==> config.mk <==
export PLATFORM = asap7
export DESIGN_NAME = seg7_scan_driver_flat
export DESIGN_NICKNAME = d
export VERILOG_FILES = /design/src/rtl/seg7_pkg.sv /design/src/rtl/seg7_scan_driver_if.sv /design/src/rtl/seg7_decode.sv /design/src/rtl/seg7_scan_driver.sv /design/src/flat_wrapper.sv
export SDC_FILE = /design/constraint.sdc
export NUM_CORES = 1
export LEC_CHECK = 0
export BUFFER_PORTS_ARGS = -buffer_cell BUFx2_ASAP7_75t_R
export CAP_MARGIN = 15
export CORE_ASPECT_RATIO = 1.5
export CORE_MARGIN = 2
export CORE_UTILIZATION = 29
export CORNER = TC
export DETAILED_ROUTE_END_ITERATION = 8
export PLACE_DENSITY_LB_ADDON = 0.08
export SETUP_SLACK_MARGIN = 5.0
export SLEW_MARGIN = 10
export SYNTH_ARGS = -nofsm -noshare
export SYNTH_HDL_FRONTEND = slang
export SYNTH_SLANG_ARGS = --single-unit
==> constraint.sdc <==
# times in ps, capacitances in fF
create_clock -name clk -period 330 [get_ports clk]
set_input_delay 33 -clock clk [delete_from_list [all_inputs] [get_ports clk]]
set_output_delay 33 -clock clk [all_outputs]
set_load 1 [all_outputs]
==> src/rtl/seg7_pkg.sv <==
// Shared types and segment patterns for the two-digit scan driver.
// Segment codes are active-high {g,f,e,d,c,b,a}; output polarity is applied elsewhere.
package seg7_pkg;

    typedef enum logic [1:0] {
        S_UNITS = 2'd0,
        S_GAP_U = 2'd1,
        S_TENS  = 2'd2,
        S_GAP_T = 2'd3
    } scan_state_t;

    localparam logic [6:0] SEG_0    = 7'b0111111;
    localparam logic [6:0] SEG_1    = 7'b0000110;
    localparam logic [6:0] SEG_2    = 7'b1011011;
    localparam logic [6:0] SEG_3    = 7'b1001111;
    localparam logic [6:0] SEG_4    = 7'b1100110;
    localparam logic [6:0] SEG_5    = 7'b1101101;
    localparam logic [6:0] SEG_6    = 7'b1111101;
    localparam logic [6:0] SEG_7    = 7'b0000111;
    localparam logic [6:0] SEG_8    = 7'b1111111;
    localparam logic [6:0] SEG_9    = 7'b1101111;
    localparam logic [6:0] SEG_DASH = 7'b1000000;
    localparam logic [6:0] SEG_OFF  = 7'b0000000;

endpackage

==> src/rtl/seg7_scan_driver_if.sv <==
// Controller-to-display bundle: BCD digits and mode controls in, display pins out.
// master = game controller / board side, slave = the scan driver.
interface seg7_scan_driver_if;

    logic [3:0] tens_in;
    logic [3:0] units_in;
    logic       load;
    logic       blank_lz;
    logic       blink_en;
    logic [6:0] seg;
    logic       dp;
    logic [1:0] digit_en;
    logic       frame_tick;

    modport master (
        output tens_in, units_in, load, blank_lz, blink_en,
        input  seg, dp, digit_en, frame_tick
    );

    modport slave (
        input  tens_in, units_in, load, blank_lz, blink_en,
        output seg, dp, digit_en, frame_tick
    );

endinterface

==> src/rtl/seg7_decode.sv <==
// Combinational nibble-to-segment decoder; non-BCD nibbles 10-15 show a dash.
module seg7_decode
    import seg7_pkg::*;
(
    input  logic [3:0] i_nibble,
    output logic [6:0] o_seg
);

    always_comb begin
        // NOTE: default assigned first so no path through the case can infer a latch.
        o_seg = SEG_DASH;
        case (i_nibble)
            4'd0:    o_seg = SEG_0;
            4'd1:    o_seg = SEG_1;
            4'd2:    o_seg = SEG_2;
            4'd3:    o_seg = SEG_3;
            4'd4:    o_seg = SEG_4;
            4'd5:    o_seg = SEG_5;
            4'd6:    o_seg = SEG_6;
            4'd7:    o_seg = SEG_7;
            4'd8:    o_seg = SEG_8;
            4'd9:    o_seg = SEG_9;
            default: o_seg = SEG_DASH;
        endcase
    end

endmodule

==> src/rtl/seg7_scan_driver.sv <==
// Two-digit multiplexed seven-segment driver: scan with one-cycle anti-ghost gaps,
// leading-zero blanking, frame-based blink and a registered frame tick.
module seg7_scan_driver
    import seg7_pkg::*;
#(
    parameter int REFRESH_DIV  = 1000,
    parameter int BLINK_DIV    = 16,
    parameter bit COMMON_ANODE = 1'b1
) (
    input  logic              clk,
    input  logic              rst,
    seg7_scan_driver_if.slave bus
);

    localparam int PW = $clog2(REFRESH_DIV);
    localparam int BW = (BLINK_DIV > 1) ? $clog2(BLINK_DIV) : 1;
    localparam logic [PW-1:0] PRESC_LAST = PW'(REFRESH_DIV - 1);
    localparam logic [BW-1:0] BLINK_LAST = BW'(BLINK_DIV - 1);

    scan_state_t   r_state, w_state_nxt;
    logic [PW-1:0] r_presc, w_presc_nxt;
    logic [BW-1:0] r_blink_cnt;
    logic          r_blink_on;
    logic [3:0]    r_tens_q, r_units_q;
    logic          w_units_act, w_tens_act, w_frame;
    logic [3:0]    w_sel_digit;
    logic [6:0]    w_seg_dec, w_seg_act;
    logic [6:0]    r_seg;
    logic [1:0]    r_digit_en;
    logic          r_frame_tick;

    // NOTE: sequential state uses non-blocking assignments and the async reset is in the sensitivity list.
    always_ff @(posedge clk or posedge rst) begin
        if (rst) begin
            r_tens_q  <= 4'd0;
            r_units_q <= 4'd0;
        end else if (bus.load) begin
            r_tens_q  <= bus.tens_in;
            r_units_q <= bus.units_in;
        end
    end

    always_ff @(posedge clk or posedge rst) begin
        if (rst) begin
            r_state <= S_UNITS;
            r_presc <= '0;
        end else begin
            r_state <= w_state_nxt;
            r_presc <= w_presc_nxt;
        end
    end

    always_comb begin
        w_state_nxt = r_state;
        w_presc_nxt = '0;
        w_units_act = 1'b0;
        w_tens_act  = 1'b0;
        w_frame     = 1'b0;
        case (r_state)
            S_UNITS: begin
                w_units_act = r_blink_on;
                if (r_presc == PRESC_LAST) w_state_nxt = S_GAP_U;
                else                       w_presc_nxt = r_presc + PW'(1);
            end
            S_GAP_U: w_state_nxt = S_TENS;
            S_TENS: begin
                w_tens_act = r_blink_on && !(bus.blank_lz && (r_tens_q == 4'd0));
                if (r_presc == PRESC_LAST) w_state_nxt = S_GAP_T;
                else                       w_presc_nxt = r_presc + PW'(1);
            end
            S_GAP_T: begin
                w_frame     = 1'b1;
                w_state_nxt = S_UNITS;
            end
            default: w_state_nxt = S_UNITS;
        endcase
    end

    // Blink phase advances once per completed frame; dropping blink_en restores ON at once.
    always_ff @(posedge clk or posedge rst) begin
        if (rst) begin
            r_blink_cnt <= '0;
            r_blink_on  <= 1'b1;
        end else if (!bus.blink_en) begin
            r_blink_cnt <= '0;
            r_blink_on  <= 1'b1;
        end else if (w_frame) begin
            if (r_blink_cnt == BLINK_LAST) begin
                r_blink_cnt <= '0;
                r_blink_on  <= ~r_blink_on;
            end else begin
                r_blink_cnt <= r_blink_cnt + BW'(1);
            end
        end
    end

    assign w_sel_digit = w_tens_act ? r_tens_q : r_units_q;

    seg7_decode u_decode (
        .i_nibble (w_sel_digit),
        .o_seg    (w_seg_dec)
    );

    assign w_seg_act = (w_units_act || w_tens_act) ? w_seg_dec : SEG_OFF;

    // Polarity is applied only here; everything upstream is active-high.
    always_ff @(posedge clk or posedge rst) begin
        if (rst) begin
            r_seg        <= {7{COMMON_ANODE}};
            r_digit_en   <= {2{COMMON_ANODE}};
            r_frame_tick <= 1'b0;
        end else begin
            r_seg        <= w_seg_act ^ {7{COMMON_ANODE}};
            r_digit_en   <= {w_tens_act, w_units_act} ^ {2{COMMON_ANODE}};
            r_frame_tick <= w_frame;
        end
    end

    assign bus.seg        = r_seg;
    assign bus.digit_en   = r_digit_en;
    assign bus.frame_tick = r_frame_tick;
    assign bus.dp         = COMMON_ANODE;

endmodule

==> src/flat_wrapper.sv <==
// flat-port wrapper written by rule: the top's interface ports become plain ports
module seg7_scan_driver_flat import seg7_pkg::*;
#(
    parameter int REFRESH_DIV  = 1000,
    parameter int BLINK_DIV    = 16,
    parameter bit COMMON_ANODE = 1'b1
)
  (clk, rst, bus_tens_in, bus_units_in, bus_load, bus_blank_lz, bus_blink_en, bus_seg, bus_dp, bus_digit_en, bus_frame_tick);
  seg7_scan_driver_if bus_i ();
  input  logic clk;
  input  logic rst;
  input wire logic [$bits(bus_i.tens_in)-1:0] bus_tens_in;
  input wire logic [$bits(bus_i.units_in)-1:0] bus_units_in;
  input wire logic [$bits(bus_i.load)-1:0] bus_load;
  input wire logic [$bits(bus_i.blank_lz)-1:0] bus_blank_lz;
  input wire logic [$bits(bus_i.blink_en)-1:0] bus_blink_en;
  output wire logic [$bits(bus_i.seg)-1:0] bus_seg;
  output wire logic [$bits(bus_i.dp)-1:0] bus_dp;
  output wire logic [$bits(bus_i.digit_en)-1:0] bus_digit_en;
  output wire logic [$bits(bus_i.frame_tick)-1:0] bus_frame_tick;
  assign bus_i.tens_in = bus_tens_in;
  assign bus_i.units_in = bus_units_in;
  assign bus_i.load = bus_load;
  assign bus_i.blank_lz = bus_blank_lz;
  assign bus_i.blink_en = bus_blink_en;
  assign bus_seg = bus_i.seg;
  assign bus_dp = bus_i.dp;
  assign bus_digit_en = bus_i.digit_en;
  assign bus_frame_tick = bus_i.frame_tick;
  seg7_scan_driver #(.REFRESH_DIV(REFRESH_DIV), .BLINK_DIV(BLINK_DIV), .COMMON_ANODE(COMMON_ANODE)) u_core (.clk(clk), .rst(rst), .bus(bus_i));
endmodule
==> asap7_excerpts/config.mk <==
# Some lines of asap7/config.mk
# A value set with ?= is a default, which the design's own settings replace.
export DONT_USE_CELLS          = *x1p*_ASAP7* *xp*_ASAP7*
export DONT_USE_CELLS          += SDF* ICG*
export PLACE_DENSITY ?= 0.60
export MIN_ROUTING_LAYER       ?= M2
export MIN_CLK_ROUTING_LAYER   ?= M4
export MAX_ROUTING_LAYER       ?= M7
==> asap7_excerpts/tech.lef <==
# Some lines of asap7/lef/asap7_tech_1x_201209.lef
LAYER M1
  TYPE ROUTING ;
  DIRECTION VERTICAL ;
  PITCH 0.036 ;
  WIDTH 0.018 ;
END M1
LAYER M2
  TYPE ROUTING ;
  DIRECTION HORIZONTAL ;
  WIDTH 0.018 ;
  PITCH 0.045 0.036 ;
END M2
LAYER M3
  TYPE ROUTING ;
  DIRECTION VERTICAL ;
  PITCH 0.036 ;
  WIDTH 0.018 ;
END M3
LAYER M4
  TYPE ROUTING ;
  DIRECTION HORIZONTAL ;
  PITCH 0.048 ;
  WIDTH 0.024 ;
END M4
LAYER M5
  TYPE ROUTING ;
  DIRECTION VERTICAL ;
  PITCH 0.048 ;
  WIDTH 0.024 ;
END M5
LAYER M6
  TYPE ROUTING ;
  DIRECTION HORIZONTAL ;
  PITCH 0.064 ;
  WIDTH 0.032 ;
END M6
LAYER M7
  TYPE ROUTING ;
  DIRECTION VERTICAL ;
  PITCH 0.064 ;
  WIDTH 0.032 ;
  TYPE ROUTING ;
  DIRECTION VERTICAL ;
END M7
# Some lines of asap7/lef/asap7sc7p5t_28_R_1x_220121a.lef
SITE asap7sc7p5t
  CLASS CORE ;
  SIZE 0.054 BY 0.270 ;
END asap7sc7p5t
==> asap7_excerpts/setRC.tcl <==
# Some lines of asap7/setRC.tcl
# kohm/um and fF/um, for estimates until the routed wires are extracted.
set_layer_rc -layer M2 -resistance 4.62311E-02 -capacitance 1.84542E-01
set_layer_rc -layer M3 -resistance 3.63251E-02 -capacitance 1.53955E-01
set_layer_rc -layer M4 -resistance 2.03083E-02 -capacitance 1.89434E-01
set_layer_rc -layer M5 -resistance 1.93005E-02 -capacitance 1.71593E-01
set_layer_rc -layer M6 -resistance 1.18619E-02 -capacitance 1.76146E-01
set_layer_rc -layer M7 -resistance 1.25311E-02 -capacitance 1.47030E-01
set_wire_rc -signal -resistance 3.23151E-02 -capacitance 1.73323E-01
set_wire_rc -clock -resistance 5.13971E-02 -capacitance 1.44549E-01
==> asap7_excerpts/cells.lib <==
/* Excerpt of the cell library that the flow read, with its values unchanged. Cells: for some kinds
   of gate, the type with the most total area after synthesis (run 1). Some cells of the worst setup
   path after layout (run 1) are included. Delay tables are given for some arcs of that path, cut to
   the rows and columns near its slews and loads. Where several tables fit an arc's edges, the
   slowest sets its delay; tables that set no delay on this path are left out. All files have the
   units and conditions of the first. Everything else is left out. */
/* asap7/lib/NLDM/asap7sc7p5t_INVBUF_RVT_TT_nldm_220122.lib.gz */
library (asap7sc7p5t_INVBUF_RVT_TT_nldm_211120) {
  delay_model : table_lookup;
  capacitive_load_unit (1,ff);
  leakage_power_unit : "1pW";
  time_unit : "1ps";
  voltage_unit : "1V";
  nom_temperature : 25;
  nom_voltage : 0.7;
  operating_conditions (PVT_0P7V_25C) {
    process : 1;
    temperature : 25;
    voltage : 0.7;
  }
  cell (INVx1_ASAP7_75t_R) {
    area : 0.04374;
    leakage_power () {
      value : 51.1588;
    }
    pin (Y) {
      direction : output;
      function : "!A";
    }
    pin (A) {
      direction : input;
      capacitance : 0.619928;
    }
  }
}
/* asap7/lib/NLDM/asap7sc7p5t_SEQ_RVT_TT_nldm_220123.lib */
library (asap7sc7p5t_SEQ_RVT_TT_nldm_220123) {
  lu_table_template (delay_template_7x7) {
    variable_1 : input_net_transition;
    variable_2 : total_output_net_capacitance;
  }
  cell (DFFASRHQNx1_ASAP7_75t_R) {
    area : 0.37908;
    leakage_power () {
      value : 288.555;
    }
    pin (QN) {
      direction : output;
      function : "IQN";
      timing () {
        related_pin : "CLK";
        timing_sense : non_unate;
        timing_type : rising_edge;
        cell_fall (delay_template_7x7) {
          index_1 ("10, 20, 40, 80");
          index_2 ("2.88, 5.76");
          values ( \
            "68.9454, 82.3745", \
            "72.3062, 85.7377", \
            "77.9739, 91.4094", \
            "86.1947, 99.6339" \
          );
        }
      }
    }
    pin (CLK) {
      direction : input;
      capacitance : 0.462899;
    }
    pin (D) {
      direction : input;
      capacitance : 0.561679;
    }
    pin (RESETN) {
      direction : input;
      capacitance : 0.73979;
    }
    pin (SETN) {
      direction : input;
      capacitance : 1.07945;
    }
    ff (IQN,IQNN) {
      clear : "!SETN";
      clocked_on : "CLK";
      next_state : "!D";
      preset : "!RESETN";
    }
  }
}
/* asap7/lib/NLDM/asap7sc7p5t_SIMPLE_RVT_TT_nldm_211120.lib.gz */
library (asap7sc7p5t_SIMPLE_RVT_TT_nldm_211120) {
  lu_table_template (delay_template_7x7_x1) {
    variable_1 : input_net_transition;
    variable_2 : total_output_net_capacitance;
  }
  cell (AND2x4_ASAP7_75t_R) {
    area : 0.1458;
    pin (Y) {
      direction : output;
      function : "(A * B)";
      timing () {
        related_pin : "B";
        timing_sense : positive_unate;
        timing_type : combinational;
        cell_rise (delay_template_7x7_x1) {
          index_1 ("10, 20");
          index_2 ("2.88, 5.76");
          values ( \
            "20.1789, 23.7591", \
            "23.3771, 26.9482" \
          );
        }
      }
    }
    pin (A) {
      direction : input;
      capacitance : 1.02282;
    }
    pin (B) {
      direction : input;
      capacitance : 0.986417;
    }
  }
  cell (NAND2x1_ASAP7_75t_R) {
    area : 0.08748;
    leakage_power () {
      value : 91.2355;
    }
    pin (Y) {
      direction : output;
      function : "(!A) + (!B)";
    }
    pin (A) {
      direction : input;
      capacitance : 0.990183;
    }
    pin (B) {
      direction : input;
      capacitance : 0.990331;
    }
  }
  cell (OR2x2_ASAP7_75t_R) {
    area : 0.08748;
    pin (Y) {
      direction : output;
      function : "(A) + (B)";
      timing () {
        related_pin : "B";
        timing_sense : positive_unate;
        timing_type : combinational;
        cell_fall (delay_template_7x7_x1) {
          index_1 ("20, 40");
          index_2 ("1.44, 2.88");
          values ( \
            "27.3217, 30.7461", \
            "33.2661, 36.7419" \
          );
        }
      }
    }
    pin (A) {
      direction : input;
      capacitance : 0.506717;
    }
    pin (B) {
      direction : input;
      capacitance : 0.520764;
    }
  }
  cell (OR4x1_ASAP7_75t_R) {
    area : 0.10206;
    pin (Y) {
      direction : output;
      function : "(A) + (B) + (C) + (D)";
      timing () {
        related_pin : "D";
        timing_sense : positive_unate;
        timing_type : combinational;
        cell_fall (delay_template_7x7_x1) {
          index_1 ("10, 20");
          index_2 ("2.88, 5.76");
          values ( \
            "48.3407, 59.393", \
            "50.2253, 61.2706" \
          );
        }
      }
    }
    pin (A) {
      direction : input;
      capacitance : 0.596175;
    }
    pin (B) {
      direction : input;
      capacitance : 0.551855;
    }
    pin (C) {
      direction : input;
      capacitance : 0.547777;
    }
    pin (D) {
      direction : input;
      capacitance : 0.567232;
    }
  }
  cell (XOR2x2_ASAP7_75t_R) {
    area : 0.16038;
    pin (Y) {
      direction : output;
      function : "(A * !B) + (!A * B)";
      timing () {
        related_pin : "B";
        timing_sense : negative_unate;
        timing_type : combinational;
        when : "A";
        cell_rise (delay_template_7x7_x1) {
          index_1 ("10, 20");
          index_2 ("1.44, 2.88");
          values ( \
            "34.2749, 38.0655", \
            "37.7394, 41.5295" \
          );
        }
      }
    }
    pin (A) {
      direction : input;
      capacitance : 0.920837;
    }
    pin (B) {
      direction : input;
      capacitance : 0.972031;
    }
  }
}
Cells and area after synthesis (run 1), for the excerpt's cell types
{"cell_type": "DFFASRHQNx1", "count": 35, "area_um2": 13.268}
{"cell_type": "NAND2x1", "count": 18, "area_um2": 1.575}
{"cell_type": "INVx1", "count": 25, "area_um2": 1.094}
{"cell_type": "XOR2x2", "count": 3, "area_um2": 0.481}
{"cell_type": "AND2x4", "count": 3, "area_um2": 0.437}
{"cell_type": "OR4x1", "count": 4, "area_um2": 0.408}
{"cell_type": "OR2x2", "count": 4, "area_um2": 0.350}
{"cell_type": "types not in the excerpt (21)", "count": 78, "area_um2": 7.829}
{"cell_type": "all cells", "count": 170, "area_um2": 25.442}

Cell delays on the worst setup path of the routed design (run 1)
With extracted wires. A load is pins plus wire; the timer also models wire resistance, so a delay can differ from the table's value at that load.
{"block": "layout_path_start", "kind": "reg2reg", "launch_clock_arrival_ps": 55.2}
{"cell_type": "DFFASRHQNx1", "arc": "CLK to QN", "edge_in_out": "rise to fall", "wire_delay_in_ps": 0.0, "input_transition_ps": 22.1, "fanout": 4, "load_fF": 3.25, "cell_delay_ps": 74.6, "t_out_ps": 129.8}
{"cell_type": "OR3x1", "arc": "C to Y", "edge_in_out": "fall to fall", "wire_delay_in_ps": 0.2, "input_transition_ps": 41.2, "fanout": 2, "load_fF": 1.30, "cell_delay_ps": 37.9, "t_out_ps": 167.9}
{"cell_type": "OR4x1", "arc": "D to Y", "edge_in_out": "fall to fall", "wire_delay_in_ps": 0.1, "input_transition_ps": 16.4, "fanout": 4, "load_fF": 2.94, "cell_delay_ps": 49.6, "t_out_ps": 217.6}
{"cell_type": "OR3x1", "arc": "C to Y", "edge_in_out": "fall to fall", "wire_delay_in_ps": 0.2, "input_transition_ps": 30.3, "fanout": 3, "load_fF": 2.22, "cell_delay_ps": 39.8, "t_out_ps": 257.6}
{"cell_type": "OR2x2", "arc": "B to Y", "edge_in_out": "fall to fall", "wire_delay_in_ps": 0.1, "input_transition_ps": 23.0, "fanout": 2, "load_fF": 1.64, "cell_delay_ps": 28.7, "t_out_ps": 286.4}
{"cell_type": "XOR2x2", "arc": "B to Y", "edge_in_out": "fall to rise", "wire_delay_in_ps": 0.1, "input_transition_ps": 12.3, "fanout": 1, "load_fF": 1.11, "cell_delay_ps": 34.2, "t_out_ps": 320.7}
{"cell_type": "AND2x4", "arc": "B to Y", "edge_in_out": "rise to rise", "wire_delay_in_ps": 0.1, "input_transition_ps": 11.2, "fanout": 1, "load_fF": 0.64, "cell_delay_ps": 17.8, "t_out_ps": 338.6}
{"block": "layout_capture", "arrival_ps": 338.6, "t_required_ps": 370.9, "slack_ps": 32.3}

==> metrics, run 1 <==
element type at the critical path start flip-flop; CP Max Fanout 4; Static Leak 22.2 nW; post-synthesis sequential area ratio 0.521; crit-path cells OR3x1 > OR4x1 > OR3x1 > OR2x2 > XOR2x2 > AND2x4; area of the core 83.7 um^2; I/O Pins 24; Arrival @ worst endpoint 339 ps; Synth top cells by count DFFASRHQNx1, INVx1, NAND2x1; most frequent cell after synthesis DFFASRHQNx1; top cells by area, synth DFFASRHQNx1, NAND2x1, INVx1; Yosys reg bits 35; via/cell ratio 4.89; Die Width 11.6 um; Yosys top cell area share 0.521; CTS Sinks 35; minimum clock period 298 ps; Placement Cell Area 31.0 um^2; reg2reg start u_core.r_presc[0]; post-CTS setup buffer count 0; ys async rst share 1.00; TritonCTS buffer count 5; Routed Antenna Nets 0; first-pass GRT wire length 739 um; Critical Path Max Stage Delay 75 ps; Cell variety after synth 28; synthesis-to-finish area growth 27.9%; Most common cell on crit path OR3x1; power per standard cell area 6950 mW/mm^2; Nets 256; RSZ-0062 raised after global routing no; I/O Buffers 22; die area 180 um^2; cells after synthesis 170; R2R Setup Slk 32 ps; HP Class input pin to flip-flop; WS Path Type flip-flop to flip-flop; max cap viols 0; outcome complete, no violations; Layout Skew 4.23 ps; worst slew pin tran 164 ps; Clock transition at path regs 22 ps; Slew headroom 0.488; Syn. warnings 1; DRC Markers 0; via count 1593; share of cells above drive strength 1 0.316; Fin Setup TNS 0 ps; Hold Startpoint bus_blink_en; final setup vio count 0; DP Wirelength 336 um; Initial Utilization 0.304; Skew-Pair Late Insertion Delay 56 ps; gpl congestion 0.523; WL final 430 um; root buf cell BUFx4; worst path required time 371 ps; peak supply drop 2.13 mV; largest net degree at the start of global routing 21; drt pass-1 iters 2; Worst Setup End Kind flip-flop; Final Cell Area 32.5 um^2; Clock Path Buffers 2; diode count 0; Synth Flop Type DFFASRHQNx1; CP max-delay cell DFFASRHQNx1; final hold vios 0; CP startpoint u_core.r_presc[0]; Yosys top cell by area DFFASRHQNx1; FP Rows 41; Max Slew Vio Count 0; Synth Area per Inst 0.150 um^2; Fmax 3.36 GHz; number of global-route vias before repair 1577; Avg WL per Cell 1.32 um; post-synthesis cell area 25.4 um^2; period utilisation layout 0.902; gr ovfl total 0; DRT iter0 DRCs 34; CTS tree built; H-tree Lvls 2; Total GRT Usage 0.0315; die height 15.5 um
[registers in the layout (all words and copies together), names as in the netlist]
register	count
u_core.bus.frame_tick	1
u_core.r_tens_q	4
u_core.r_state	2
u_core.bus.seg	7
u_core.r_blink_on	1
u_core.r_units_q	4
u_core.r_blink_cnt	4
u_core.bus.digit_en	2
u_core.r_presc	10
[worst max-delay path, delay by kind of cell, from the launching register on]
family                    cells  cell delay (ps)
xor gates and xnor gates      1               34
and+or+nand+nor               5              174
DFF                           1               75
[placed cells by master, fill, tap and decap left out]
master,n
AND2x2,8
AND2x4,3
AND3x1,12
AND4x1,3
AND5x1,1
AND5x2,1
AO21x1,11
AO21x2,1
AO221x1,2
AOI211x1,1
AOI21x1,3
BUFx10,1
BUFx2,32
BUFx3,4
BUFx4,5
DFFASRHQNx1,35
INVx1,25
INVx4,2
NAND2x1,18
NOR2x1,3
NOR2x2,2
OA21x2,9
OAI21x1,3
OR2x2,4
OR3x1,9
OR4x1,4
OR5x1,1
TIEHIx1,36
XNOR2x2,2
XOR2x2,3
[worst paths after layout]
check,to,cells past startpoint
setup reg to reg,u_core.r_presc[9],6
hold reg to reg,u_core.r_units_q[2],2
hold / removal,u_core.r_blink_on,3
min in group asynchronous,u_core.r_units_q[0],2
setup / recovery,u_core.r_presc[9],6
max in group asynchronous,u_core.r_blink_cnt[0],3
[cells by family (layout without fill, tap and decap cells)]
logic type | Yosys count | after routing | share of synthesized area
compound gates | 30 | 30 | 0.124
xor+xnor | 5 | 5 | 0.0315
buf+inv | 30 | 69 | 0.0585
flops | 35 | 35 | 0.521
other cells | 1 | 36 | 0.00172
simple gates | 69 | 69 | 0.263
[through the flow]
stage	utilization	cells	setup slack [ps]	hold WS, ps	power, mW
after floorplan	-	205	28.4	28.9	0.131
after global placement	0.371	309	37.0	52.5	0.140
after detailed placement	0.371	309	35.1	52.8	0.140
after CTS	0.389	326	31.1	3.83	0.229
after global routing	0.389	326	24.4	5.29	0.236
final	0.389	326	32.3	5.12	0.226
[cell type report]
cell class | count | area, um^2
clock buffers | 7 | 0.787
fillers | 453 | 51.1
well taps | 82 | 2.39
multi-input cells | 104 | 10.6
inverters | 26 | 1.18
clock inverters | 1 | 0.0875
flip-flops and latches | 35 | 13.3
tie cells | 36 | 1.57
repair buffers | 35 | 2.61
[timing repair]
action | in CTS | in global routing
hold buffers | 9 | 0
gates resized for setup | 0 | 0
endpoints found under the hold margin | 13 | 0
[layer usage]
metal / wire length, um / vias up / track usage
M3: 214 / 45 / 0.0624
M2: 163 / 869 / 0.0604
M1: - / 667 / -
M5: 13 / 0 / 0.0130
M6: 0 / 0 / 0
M4: 38 / 12 / 0.0184
M7: 0 / - / 0
[power breakdown]
group	internal [mW]	leakage (nW)	switching (mW)	total, mW
registers	0.0969	5.96	0.00408	0.101
clock network	0.0444	1.07	0.0430	0.0874
logic	0.0185	15.2	0.0192	0.0378
Note: power is estimated with default switching activity, not from simulation.
==> inputs of run 2 (changes only) <==
--- a/config.mk
+++ b/config.mk
@@ -5,13 +5,13 @@
 export SDC_FILE = /design/constraint.sdc
 export NUM_CORES = 1
 export LEC_CHECK = 0
-export BUFFER_PORTS_ARGS = -buffer_cell BUFx2_ASAP7_75t_R
 export CAP_MARGIN = 15
 export CORE_ASPECT_RATIO = 1.5
 export CORE_MARGIN = 2
 export CORE_UTILIZATION = 29
 export CORNER = TC
 export DETAILED_ROUTE_END_ITERATION = 8
+export DONT_BUFFER_PORTS = 1
 export PLACE_DENSITY_LB_ADDON = 0.08
 export SETUP_SLACK_MARGIN = 5.0
 export SLEW_MARGIN = 10
==> metrics, run 2 (same netlist as run 1, synthesis figures left out) <==
outcome complete, no violations; CP Max Fanout 4 (unchanged); largest net degree at the start of global routing 24 (+14%); CP max-delay cell DFFASRHQNx1; Final Cell Area 31.9 um^2 (-2.1%); first-pass GRT wire length 748 um (+1.2%); final hold vios 0 (unchanged); DRC Markers 0 (unchanged); diode count 0 (unchanged); worst path required time 370 ps (about the same); Arrival @ worst endpoint 341 ps (+3 ps); Filler cells 453 (unchanged); gr ovfl total 0 (unchanged); Clock transition at path regs 23 ps (about the same); Avg WL per Cell 1.41 um (+7.1%); Fmax 3.32 GHz (-1.1%); Initial Utilization 0.304 (unchanged); Static Leak 21.5 nW (-3.4%); WL final 445 um (+3.5%); Biggest register u_core.r_presc; gpl congestion 0.545 (+4.2%); Placement Cell Area 29.5 um^2 (-5.0%); Clock Path Buffers 2 (unchanged); worst slew pin tran 131 ps (-33.2 ps); die area 180 um^2 (unchanged); HP Class input pin to async pin; TritonCTS buffer count 5 (unchanged); area of the core 83.7 um^2 (unchanged); Die Width 11.6 um (unchanged); Critical Path Max Stage Delay 76 ps (about the same); period utilisation layout 0.912 (+0.00974); CP bufs+invs 0 (unchanged); synthesis-to-finish area growth 25.3%; DRT iter0 DRCs 37 (+8.8%); CTS Sinks 35 (unchanged); crit-path cells OR3x1 > OR4x1 > OR3x1 > OR2x2 > XOR2x2 > AND2x4; element type at the critical path start flip-flop; drt pass-1 iters 2 (unchanged); power per standard cell area 7180 mW/mm^2 (+3.4%); most frequent cells in the layout TIEHIx1, DFFASRHQNx1, INVx1, BUFx2, NAND2x1; Most common cell on crit path OR3x1; minimum clock period 301 ps (+3.21 ps); number of global-route vias before repair 1568 (-0.57%); Total GRT Usage 0.0321 (+0.000653); CP delay by family, top simple AND/OR/NAND/NOR gates; via count 1610 (+1.1%); Slew headroom 0.592 (+0.104); Nets 245 (-4.3%); Layout Skew 3.47 ps (-0.765 ps); Routed Antenna Nets 0 (unchanged); DP Wirelength 346 um (+2.7%); via/cell ratio 5.11 (+4.6%); post-route insts no fill 315 (-3.4%); WS Path Type flip-flop to flip-flop; Max Slew Vio Count 0 (unchanged); H-tree Lvls 2 (unchanged); die height 15.5 um (unchanged); FP Rows 41 (unchanged); final setup vio count 0 (unchanged); peak supply drop 1.82 mV (-14%); most common cell after layout, fill and taps aside TIEHIx1; RSZ-0062 raised after global routing no; I/O Pins 24 (unchanged); cell total after placement 287 (-7.1%); max cap viols 0 (unchanged); max reg flops 10 (unchanged); Skew-Pair Late Insertion Delay 56 ps (about the same); CTS tree built; root buf cell BUFx4; Worst Setup End Kind flip-flop; share of cells above drive strength 1 0.283 (-0.0323); Fin Setup TNS 0 ps (unchanged); I/O Buffers 0 (-100%); Power Total 229 uW (+1.2%)
## run 2: cell types whose count changed in the layout (fill, tap and decap cells not counted), sizes merged
cell	before	now
BUF	42	31
## run 2: timing repair
item | in CTS | in global routing
hold endpoints to repair | 21 | 0
hold buffers | 20 | 0
setup buffers | 0 | 0
resized for setup | 0 | 0
## run 2: routing by layer
layer  routed length [um]  up-vias  GRT usage  share of wire
M4                     41       13     0.0177          0.092
M2                    166      888     0.0617           0.37
M5                     13        0     0.0137          0.029
M1                      -      645          -              -
M7                      0        -          0              0
M6                      0        0          0              0
M3                    224       64     0.0642           0.50
## run 2: final timing paths
| check | start | endpoint | cells past startpoint | slack (ps) |
|---|---|---|---|---|
| worst min register to register | u_core.r_blink_cnt[0] | u_core.r_blink_cnt[0] | 2 | 70 |
| worst max-delay path | u_core.r_presc[0] | u_core.r_presc[9] | 6 | 29 |
| max in group asynchronous | rst | u_core.bus.seg[1] | 3 | 230 |
| worst max register to register | u_core.r_presc[0] | u_core.r_presc[9] | 6 | 29 |
| worst min-delay path | rst | u_core.r_units_q[3] | 2 | 4 |
| min in group clk | bus_blank_lz | u_core.bus.digit_en[1] | 3 | 14 |
## run 2: area by class of cell
class | count | area, um^2 | share of cell area
flip-flops and latches | 35 | 13.3 | 0.416
multi-input cells | 104 | 10.6 | 0.334
well taps | 82 | 2.39 | 0.0750
repair buffers | 24 | 1.87 | 0.0586
tie cells | 36 | 1.57 | 0.0494
inverters | 26 | 1.18 | 0.0371
clock buffers | 7 | 0.860 | 0.0270
clock inverters | 1 | 0.0875 | 0.00274
## run 2: stage by stage
step	utilization	hold WS [ps]	setup slack (ps)
2_1_floorplan	-	28.9	28.4
4_1_cts	0.381	5.04	29.8
5_1_grt	0.381	6.55	23.9
6_report	0.381	4.27	29.0
3_3_place_gp	0.352	29.7	37.3
3_5_place_dp	0.352	30.0	34.3
## run 2: power by group
part | total, mW | leakage (nW) | switching (mW) | internal [mW]
Clock | 0.0925 | 1.18 | 0.0435 | 0.0490
Combinational | 0.0354 | 14.3 | 0.0188 | 0.0166
Sequential | 0.101 | 5.96 | 0.00409 | 0.0969
